--- config.mk ---
export PLATFORM = ihp-sg13g2
export DESIGN_NAME = down_rx
export DESIGN_NICKNAME = d
export VERILOG_FILES = /design/src/rtl/down_rx.sv
export SDC_FILE = /design/constraint.sdc
export NUM_CORES = 1
export LEC_CHECK = 0
export BUFFER_PORTS_ARGS = -buffer_cell sg13g2_buf_2
export CORE_MARGIN = 18
export CORE_UTILIZATION = 58
export DETAILED_ROUTE_END_ITERATION = 16
export PLACE_DENSITY = 0.82
export SETUP_SLACK_MARGIN = 0.3
export SLEW_MARGIN = 15
export SYNTH_ARGS = -nofsm -noshare
export SYNTH_HDL_FRONTEND = slang
export SYNTH_SLANG_ARGS = --single-unit
--- constraint.sdc ---
create_clock -name clk -period 1.45 [get_ports clk]
set_input_delay 0.0725 -clock clk [delete_from_list [all_inputs] [get_ports clk]]
set_output_delay 0.0725 -clock clk [all_outputs]
set_load 0.03 [all_outputs]
--- src/rtl/down_rx.sv ---
// Purpose: downlink serial frame receiver, 4x oversampled, short/long frames into a 20-bit shift register.
// Latency: rxd fall -> START 3 clk; first sample 2*DIV clk later; over/frame_err 1 clk after the deciding sample clk.
// Backpressure: none; the serial line cannot be stalled, so the downstream decoder must keep up with each pulse.
//
// Ports:
//   clk, rstn         single clock, asynchronous active-low reset
//   rxd               asynchronous serial input, idles high
//   tsr[19:0]         receive shift register, MSB-first, stop bit never shifted in
//   no_bits_rcvd[4:0] bits sampled in the current frame (start and stop included)
//   clk_div[1:0]      quarter-bit phase
//   clk1x_en          one-clk pulse per bit sample
//   over              one-clk pulse: valid short frame complete
//   frame_err         one-clk pulse: frame aborted (bad header or bad stop bit)
module down_rx #(
  parameter int DIV = 13
) (
  input  logic        clk,
  input  logic        rstn,
  input  logic        rxd,
  output logic [19:0] tsr,
  output logic [4:0]  no_bits_rcvd,
  output logic [1:0]  clk_div,
  output logic        clk1x_en,
  output logic        over,
  output logic        frame_err
);

  localparam logic [1:0] S_IDLE  = 2'd0;
  localparam logic [1:0] S_START = 2'd1;
  localparam logic [1:0] S_DATA  = 2'd2;
  localparam logic [1:0] S_DONE  = 2'd3;

  localparam logic [15:0] QMAX = 16'(DIV - 1);

  logic [1:0]  state;
  logic        rxd_m;
  logic        rxd_s;
  logic        rxd_d;
  logic        fall_q;
  logic        armed;
  logic [15:0] qcnt;
  logic        is_long;
  logic        stop_val;

  logic tick;
  logic sample;
  logic stop_pos;
  logic post;

  assign tick   = (qcnt == QMAX);
  // Mid-bit: the tick that moves clk_div from 1 to 2.
  assign sample = tick && (clk_div == 2'd1) && ((state == S_START) || (state == S_DATA));
  // The sample that lands on the stop bit: 6th for short frames, 22nd for long.
  assign stop_pos = is_long ? (no_bits_rcvd == 5'd21) : (no_bits_rcvd == 5'd5);
  // Cycle right after a DATA sample; decisions use the freshly updated tsr/count.
  // A tick cannot fall here because qcnt was just wrapped to 0.
  assign post   = clk1x_en && (state == S_DATA);

  always_ff @(posedge clk or negedge rstn) begin
    if (!rstn) begin
      state        <= S_IDLE;
      rxd_m        <= 1'b1;
      rxd_s        <= 1'b1;
      rxd_d        <= 1'b1;
      fall_q       <= 1'b0;
      armed        <= 1'b1;
      qcnt         <= '0;
      is_long      <= 1'b0;
      stop_val     <= 1'b0;
      tsr          <= '0;
      no_bits_rcvd <= '0;
      clk_div      <= '0;
      clk1x_en     <= 1'b0;
      over         <= 1'b0;
      frame_err    <= 1'b0;
    end else begin
      rxd_m     <= rxd;
      rxd_s     <= rxd_m;
      rxd_d     <= rxd_s;
      fall_q    <= rxd_d & ~rxd_s;
      clk1x_en  <= 1'b0;
      over      <= 1'b0;
      frame_err <= 1'b0;

      // Re-arm edge detection only once the line has been seen high.
      if (rxd_s) begin
        armed <= 1'b1;
      end

      // Quarter-bit timebase runs only while a frame is in progress.
      if (state != S_IDLE) begin
        qcnt <= tick ? 16'd0 : qcnt + 16'd1;
        if (tick) begin
          clk_div <= clk_div + 2'd1;
        end
      end

      case (state)
        S_IDLE: begin
          if (fall_q && armed) begin
            state        <= S_START;
            tsr          <= '0;
            qcnt         <= '0;
            clk_div      <= '0;
            no_bits_rcvd <= '0;
            is_long      <= 1'b0;
          end
        end

        S_START: begin
          if (sample) begin
            if (!rxd_s) begin
              state        <= S_DATA;
              no_bits_rcvd <= 5'd1;
              clk1x_en     <= 1'b1;
            end else begin
              // Glitch: drop back silently.
              state        <= S_IDLE;
              qcnt         <= '0;
              clk_div      <= '0;
              no_bits_rcvd <= '0;
            end
          end
        end

        S_DATA: begin
          if (sample) begin
            clk1x_en     <= 1'b1;
            no_bits_rcvd <= no_bits_rcvd + 5'd1;
            if (stop_pos) begin
              stop_val <= rxd_s;
            end else begin
              tsr <= {tsr[18:0], rxd_s};
            end
          end else if (post) begin
            if (no_bits_rcvd == 5'd5) begin
              case (tsr[3:0])
                4'b1000, 4'b1100:          is_long <= 1'b0;
                4'b1001, 4'b1010, 4'b1011: is_long <= 1'b1;
                default: begin
                  frame_err    <= 1'b1;
                  armed        <= 1'b0;
                  state        <= S_IDLE;
                  qcnt         <= '0;
                  clk_div      <= '0;
                  no_bits_rcvd <= '0;
                end
              endcase
            end else if ((no_bits_rcvd == 5'd6) && !is_long) begin
              over         <= stop_val;
              frame_err    <= ~stop_val;
              armed        <= stop_val;
              state        <= S_IDLE;
              qcnt         <= '0;
              clk_div      <= '0;
              no_bits_rcvd <= '0;
            end else if ((no_bits_rcvd == 5'd22) && !stop_val) begin
              frame_err    <= 1'b1;
              armed        <= 1'b0;
              state        <= S_IDLE;
              qcnt         <= '0;
              clk_div      <= '0;
              no_bits_rcvd <= '0;
            end
          end else if (tick && (no_bits_rcvd == 5'd22)) begin
            // Same edge moves clk_div 2->3, so {22,3} appears only in DONE.
            state <= S_DONE;
          end
        end

        default: begin
          // S_DONE: hold {22,3} for exactly this one clk.
          state        <= S_IDLE;
          qcnt         <= '0;
          clk_div      <= '0;
          no_bits_rcvd <= '0;
        end
      endcase
    end
  end

endmodule

==> results_dict.tcl, run 1 <==
set metrics [dict create \
    maxSlewHeadroom_pct 89.24 \
    clock_skew_ns 0.01137 \
    antenna_found_initial 0 \
    final_layout_size_suffix_gt1_share_pct 29.46 \
    tns_ns 0 \
    grt_overflow 0 \
    drc_errors 0 \
    start_util_pct 59.83 \
    dp_cells 333 \
    pwr_density_cell_nw_per_um2 563.4 \
    hold_viol 0 \
    synth_comb_area_leader "simple AND/OR/NAND/NOR gates" \
    synth_area_um2 5002 \
    cp_slowest_stage_delay_ns 0.23 \
    hpwl_mm 6.296 \
    worstRegToRegCells 7 \
    die_area_um2 16610 \
    grt_max_degree 9 \
    die_h_um 128.9 \
    arrival_ns 1.50 \
    pwr-share-comb_pct 18.6 \
    grt_usage_pct 8.526 \
    ys_seq_elements 55 \
    p_clk_share_pct 17.0 \
    vias_per_cell 6.356 \
    drv_cap 0 \
    whs_ns 0.07237 \
    final_util_pct 75.95 \
    finalWeightedCongestion 0.4734 \
    peakVddDrop_v 0.005080 \
    synthCells 281 \
    critPathSlowestCell "dfrbpq_2" \
    port_buffers 32 \
    io_pins 33 \
    htree_levels 3 \
    startpoint "qcnt[11]" \
    drtIter0Drc 189 \
    insertion_delay_ns 0.23 \
    timing.rr.start "qcnt[11]" \
    switchingPower_mw 0.7536 \
    timing.reg2reg.setup_slack_ns 0.06 \
    grt_pass1_wl_mm 15.75 \
    ys_seq_area_share_pct 53.86 \
    sw_frac_of_total_pct 21.06 \
    max_freq_mhz 718.4 \
    area_growth_pct 26.95 \
    syn_area_per_cell_um2 17.80 \
    synth-simple-area-share_pct 24.77 \
    clock_path_buffers 2 \
    root_buffer "buf_4" \
    r2r_end "tsr[16]" \
    leakagePower_nw 173.6 \
    syn-num-nets 284 \
    total_power_mw 3.578 \
    cts_tree "done" \
    rsz0062_at_grt "true" \
    routedWlPerCell_um 25.22 \
    start_kind "flip-flop" \
    synth_top_area_share_pct 53.86 \
    crit_chain "or4_1 > nor4_2 > nand3_1 > o21ai_1 > nand2_2 > buf_8 > mux2_1" \
    wl_mm 10.19 \
    p_int_mw 2.824 \
    end_kind "flip-flop" \
    rows 24 \
    antennaDiodeCount 0 \
    grt_pass1_vias 2455 \
    cts_buffers 9 \
    tapCellCount 0 \
    num_vias 2568 \
    crit_required_ns 1.56 \
    die_w_um 128.9 \
    ant_nets 0 \
    synth_compound_area_share_pct 8.523 \
    synthFlopType "dfrbpq_1" \
    drv_fanout 0 \
    fin_crit_ns 1.392 \
    nNetsFinal 402 \
    min_path_type "primary input to async pin" \
    final_common_cell "buf_1" \
    firstDrtPassIters 4 \
    finalSetupViolations 0 \
    yosysTopAreaCell "dfrbpq_1" \
    final_cell_mix "66 x buf_1, 44 x buf_2, 35 x dfrbpq_1" \
    period_share_pct 96.00 \
    final_cells 404 \
    cp_max_fo 7 \
    crit_type "flip-flop to flip-flop" \
    power_frac_seq_pct 64.4 \
    core_um2 8361 \
    synth_warnings 1 \
    synthTopCellsByArea "dfrbpq_1 54%, mux2_1 8.7%, o21ai_1 4.7%" \
    status "completed" \
    cts.sinks 55 \
    path_clk_slew_ns 0.05 \
    synthMuxAreaShare_pct 8.705 \
    drv_slew 0 \
    synthDistinctLibCells 31 \
    worst_pin_slew_ns 0.2697 \
    synth_xor_area_share_pct 0.5803 \
]
## repair_timing
action,in CTS,in global routing
hold endpoints to repair,1,0
gates resized for setup,45,16
endpoints found under the setup margin,50,51
setup buffers,44,10
hold buffers,1,0
pin swaps,19,11
## logic make-up (layout without fill, tap and decap cells)
| logic type | after synthesis | after routing |
|---|---|---|
| simple gates | 135 | 135 |
| flops | 55 | 55 |
| xor+xnor | 2 | 2 |
| buf+inv | 22 | 145 |
| compound gates | 43 | 43 |
| mux | 24 | 24 |
## cells in the mapped netlist, types with 3 or more instances
cell	n
a21oi_1	8
inv_1	14
a21o_1	5
nand3b_1	4
or2_1	6
nor3_1	9
mux2_1	24
nor2b_1	6
and2_1	25
nand2_1	21
nand4_1	5
nand2b_1	9
nand3_1	14
nor2_1	20
nor4_1	8
buf_1	3
o21ai_1	26
dfrbpq_1	55
## state kept, by name, summed over array words and instances, names as in the netlist, 2 cells and up
signal and flops:
tsr 20, clk_div 2, qcnt 16, no_bits_rcvd 5, state 2
## how the worst max path moves through the flow
stage	to	depth (start not counted)
floorplan	no_bits_rcvd[0]	6
global placement	tsr[16]	6
detailed placement	no_bits_rcvd[4]	7
CTS	tsr[2]	7
global route	tsr[2]	7
finish	tsr[16]	7
## layer usage
metal   GRT usage [%]  routed length, um  part of all wire [%]
Metal2          24.02               5388                    53
Metal3          11.01               3706                    36
Metal4         0.7842               1022                    10
Metal5              0                 69                  0.68
## area by class of cell
cell class	count	area (um2)
clock buffers	15	174.2
clock inverters	1	5.443
fillers	326	2010
inverters	14	76.20
multi-input cells	204	2295
flip-flops and latches	55	2731
repair buffers	115	1069
## power by group through the flow
stage	Sequential, mW	Clock, mW	Combinational (mW)
floorplan	2.33	0	0.335
finish	2.30	0.607	0.666
global route	2.31	0.676	0.721
global placement	2.32	0	0.473
detailed placement	2.32	0	0.482
CTS	2.29	0.622	0.618
## worst max-delay path, delay by kind of cell, from the launching register on
kind,cells,cell delay [ns]
AOI/OAI and AO/OA,1,0.16
muxes,1,0.13
DFF,1,0.23
and+or+nand+nor,4,0.62
buffers and inverters,1,0.12
## through the flow
| step | instance area [um2] | worst slack [ns] |
|---|---|---|
| after floorplan | 5039 | 0.2208 |
| after global placement | 5441 | 0.1113 |
| after detailed placement | 5441 | 0.08635 |
| after CTS | 6193 | 0.1379 |
| after global routing | 6350 | -0.006564 |
| final | 6350 | 0.05804 |
(Power assumes the default switching activity.)
==> run 2, diff against run 1 <==
Settings changed: CORE_ASPECT_RATIO from default to 0.75, CORE_UTILIZATION 58 to 38, PLACE_DENSITY 0.82 to default.
==> results_dict.tcl, run 2 (synthesis results as in run 1) <==
set metrics [dict create \
    status "completed" \
    regMostFlops "tsr" \
    clock_path_buffers 2 \
    pwr_density_cell_nw_per_um2 570.6 \
    period_share_pct 94.85 \
    routedWlPerCell_um 24.33 \
    dp_cells 338 \
    final_cell_mix "85 x buf_1, 41 x buf_2, 34 x dfrbpq_1" \
    path_clk_slew_ns 0.06 \
    cp_slowest_stage_delay_ns 0.21 \
    htree_levels 3 \
    hpwl_mm 6.708 \
    firstDrtPassIters 4 \
    final_layout_size_suffix_gt1_share_pct 27.03 \
    final_common_cell "buf_1" \
    finalWeightedCongestion 0.4973 \
    cts_tree "done" \
    io_pins 33 \
    drv_slew 0 \
    insertion_delay_ns 0.24 \
    final_util_pct 49.26 \
    grt_usage_pct 5.989 \
    grt_pass1_wl_mm 15.49 \
    die_w_um 168.5 \
    hold_viol 0 \
    grt_overflow 0 \
    rows 26 \
    vias_per_cell 6.072 \
    total_power_mw 3.646 \
    critPathSlowestCell "or4_1" \
    grt_max_degree 9 \
    fill_cells 751 \
    peakVddDrop_v 0.006639 \
    fin_crit_ns 1.375 \
    rsz0062_at_grt "true" \
    leakagePower_nw 445.4 \
    root_buffer "buf_4" \
    reg.largest.list "tsr x20, qcnt x16, no_bits_rcvd x5" \
    cp_max_fo 7 \
    clock_skew_ns 0.007693 \
    crit_chain "or4_1 > nor4_2 > nand3_1 > buf_1 > buf_4 > buf_2 > buf_8 > a21oi_2 > nand2_2 > o21ai_1" \
    maxSlewHeadroom_pct 87.04 \
    min_path_type "primary input to async pin" \
    drv_cap 0 \
    cts.sinks 55 \
    final_cells 418 \
    drv_fanout 0 \
    num_vias 2538 \
    crit_type "flip-flop to flip-flop" \
    grt_pass1_vias 2469 \
    finalSetupViolations 0 \
    cts_buffers 9 \
    die_area_um2 22810 \
    port_buffers 32 \
    worst_pin_slew_ns 0.3249 \
    end_kind "flip-flop" \
    ant_nets 0 \
    die_h_um 135.4 \
    largest_reg_flops 20 \
    antenna_found_initial 0 \
    crit_required_ns 1.55 \
    drtIter0Drc 170 \
    max_freq_mhz 727.1 \
    wl_mm 10.17 \
    area_growth_pct 27.75 \
    tapCellCount 0 \
    antennaDiodeCount 0 \
    core_um2 12970 \
    arrival_ns 1.48 \
    start_kind "flip-flop" \
    drc_errors 0 \
    nNetsFinal 416 \
    start_util_pct 38.56 \
]
-- run 2: area by class of cell --
| class | instances | area (um2) | share of cell area, % |
|---|---|---|---|
| Clock buffer | 15 | 174.2 | 2.726 |
| Clock inverter | 1 | 5.443 | 0.08518 |
| Inverter | 14 | 76.20 | 1.193 |
| Multi-Input combinational cell | 204 | 2270 | 35.52 |
| Sequential cell | 55 | 2732 | 42.76 |
| Timing Repair Buffer | 129 | 1132 | 17.72 |
-- run 2: metal layers --
layer	track usage, %	routed length, um
Metal4	0.08335	353
Metal2	14.84	5273
Metal3	9.740	4542
Metal5	0	0
-- run 2: metrics by stage --
stage	TNS (ns)	setup slack (ns)	hold slack, ns	cell area [um2]
floorplan	0	0.2208	0.1233	5039
global placement	0	0.06814	0.1816	5463
detailed placement	0	0.08603	0.1837	5463
CTS	0	0.1100	0.03924	6073
global route	-0.1413	-0.02169	0.02935	6390
finish	0	0.07470	0.04819	6390
-- run 2: path summary, 6_finish.rpt --
check	start	endpoint	slack [ns]	cells past startpoint
worst max-delay path	qcnt[12]	state[1]	0.07	10
worst min-delay path	rstn	rxd_s	0.05	1
worst max register to register	qcnt[12]	state[1]	0.07	10
worst min register to register	rxd_m	rxd_s	0.19	0
max in group asynchronous	rstn	state[0]	0.95	3
min in group clk	rxd_m	rxd_s	0.19	0
-- run 2: worst max-delay path: cells and delay by family, from the launching register on --
kind / cells / cell delay [ns]
AND/OR/NAND/NOR: 4 / 0.56
flip-flops: 1 / 0.19
AO/OA/AOI/OAI: 2 / 0.13
buffers and inverters: 4 / 0.35
-- run 2: what timing repair did --
action / CTS / global route
pin swaps: 16 / 20
hold endpoints to repair: 1 / 0
endpoints found under the setup margin: 48 / 51
hold buffers: 1 / 0
setup buffers: 37 / 26
resized for setup: 29 / 30
-- run 2: where the power goes --
part           switching, mW  internal, mW
clock                  0.346         0.278
sequential            0.0701          2.22
combinational          0.372         0.362
==> run 3, diff against run 2 <==
Settings changed: BUFFER_PORTS_ARGS -buffer_cell sg13g2_buf_2 to -buffer_cell sg13g2_buf_1.
==> results_dict.tcl, run 3 (synthesis results as in run 1) <==
set metrics [dict create \
    vias_per_cell 6.116 \
    die_area_um2 22810 \
    final_util_pct 47.24 \
    worst-path-buf-inv 3 \
    start_kind "flip-flop" \
    critPathSlowestCell "dfrbpq_2" \
    final_common_cell "buf_1" \
    pwr_density_cell_nw_per_um2 575.4 \
    antennaDiodeCount 0 \
    clock_path_buffers 2 \
    antenna_found_initial 0 \
    grt_usage_pct 5.905 \
    start_util_pct 38.56 \
    largest_reg_flops 20 \
    grt_pass1_vias 2376 \
    fin_crit_ns 1.333 \
    drv_cap 0 \
    cp_max_fo 6 \
    crit_required_ns 1.58 \
    finalWeightedCongestion 0.5012 \
    grt_pass1_wl_mm 15.17 \
    arrival_ns 1.46 \
    grtUsagemetal2_pct 14.90 \
    num_vias 2416 \
    core_um2 12970 \
    grt_max_degree 9 \
    crit_type "flip-flop to flip-flop" \
    maxSlewHeadroom_pct 90.83 \
    tapCellCount 0 \
    fin_area_um2 6129 \
    finalSetupViolations 0 \
    insertion_delay_ns 0.24 \
    drv_slew 0 \
    pre_cts_ws_ns 0.09119 \
    wl_metal2_mm 5.004 \
    hold_viol 0 \
    path_clk_slew_ns 0.05 \
    root_buffer "buf_4" \
    htree_levels 3 \
    peakVddDrop_v 0.02003 \
    cts.sinks 55 \
    drv_fanout 0 \
    nNetsFinal 393 \
    cp_top_family "simple AND/OR/NAND/NOR gates" \
    wl_metal4_um 197 \
    status "completed" \
    port_buffers 32 \
    routedWlPerCell_um 24.22 \
    tns_ns 0 \
    crit_chain "nand2b_2 > nor4_2 > a221oi_1 > buf_1 > or2_2 > buf_1 > buf_2 > nor2_2 > nor3_2" \
    cts_buffers 9 \
    top_usage_layer "Metal2" \
    hpwl_mm 6.854 \
    rows 26 \
    final_cell_mix "97 x buf_1, 37 x dfrbpq_1, 26 x o21ai_1" \
    metal3_usage_pct 9.466 \
    leakagePower_nw 456.9 \
    drc_errors 0 \
    dp_cells 341 \
    period_share_pct 91.93 \
    wl_mm 9.566 \
    dr_wl_metal3_mm 4.319 \
    area_growth_pct 22.52 \
    max_freq_mhz 750.2 \
    die_h_um 135.4 \
    reg.largest.list "tsr x20, qcnt x16, no_bits_rcvd x5" \
    min_path_type "primary input to async pin" \
    die_w_um 168.5 \
    grt_use_metal4_pct 0 \
    drtIter0Drc 140 \
    io_pins 33 \
    worst_slack_ns 0.1170 \
    path_common_cell "buf_1" \
    rsz0062_at_grt "true" \
    clock_skew_ns 0.009814 \
    firstDrtPassIters 4 \
    cp_slowest_stage_delay_ns 0.19 \
    ant_nets 0 \
    placed_cell_area_um2 5441 \
    final_cells 395 \
    regMostFlops "tsr" \
    cts_tree "done" \
    worst_pin_slew_ns 0.2300 \
    grt_overflow 0 \
    final_layout_size_suffix_gt1_share_pct 17.47 \
    end_kind "flip-flop" \
]
-- run 3: changes by cell type in the layout (fill, tap and decap cells not counted), sizes merged --
cell  before  now
buf      143  120
-- run 3: stage by stage --
| stage | power, mW | hold WS [ns] |
|---|---|---|
| floorplan | 2.668 | 0.1233 |
| global placement | 2.796 | 0.1809 |
| detailed placement | 2.808 | 0.1842 |
| CTS | 3.480 | 0.1781 |
| global route | 3.682 | 0.1939 |
| finish | 3.526 | 0.1888 |
-- run 3: power breakdown --
part	internal (mW)	switching [mW]
Combinational	0.300	0.328
Clock	0.277	0.327
Sequential	2.22	0.0780
-- run 3: repair_timing --
item	4_1_cts	5_1_grt
pin swaps	10	10
resized for setup	27	19
endpoints found under the setup margin	49	51
hold buffers	1	0
endpoints found under the hold margin	1	0
setup buffers	31	6
-- run 3: path summary, 6_finish.rpt --
path | startpoint | end | slack [ns] | cells after the start
setup / recovery | no_bits_rcvd[3] | qcnt[2] | 0.12 | 9
setup reg to reg | no_bits_rcvd[3] | qcnt[2] | 0.12 | 9
min in group clk | rxd_m | rxd_s | 0.20 | 0
max in group asynchronous | rstn | tsr[5] | 0.89 | 3
hold reg to reg | rxd_m | rxd_s | 0.20 | 0
hold / removal | rstn | no_bits_rcvd[2] | 0.19 | 1
-- run 3: final cells by class --
cell class                 instances  area, um2
inverter                          14      76.20
timing repair buffer             106      887.2
clock inverter                     1      5.443
fill                             761       6844
multi-input combinational        204       2259
clock buffer                      15      174.2
sequential                        55       2727
-- run 3: layer usage --
layer | part of all wire, % | up-vias
Metal5 | 0.46 | -
Metal4 | 2.1 | 4
Metal3 | 45 | 62
Metal2 | 52 | 1105
Metal1 | - | 1245
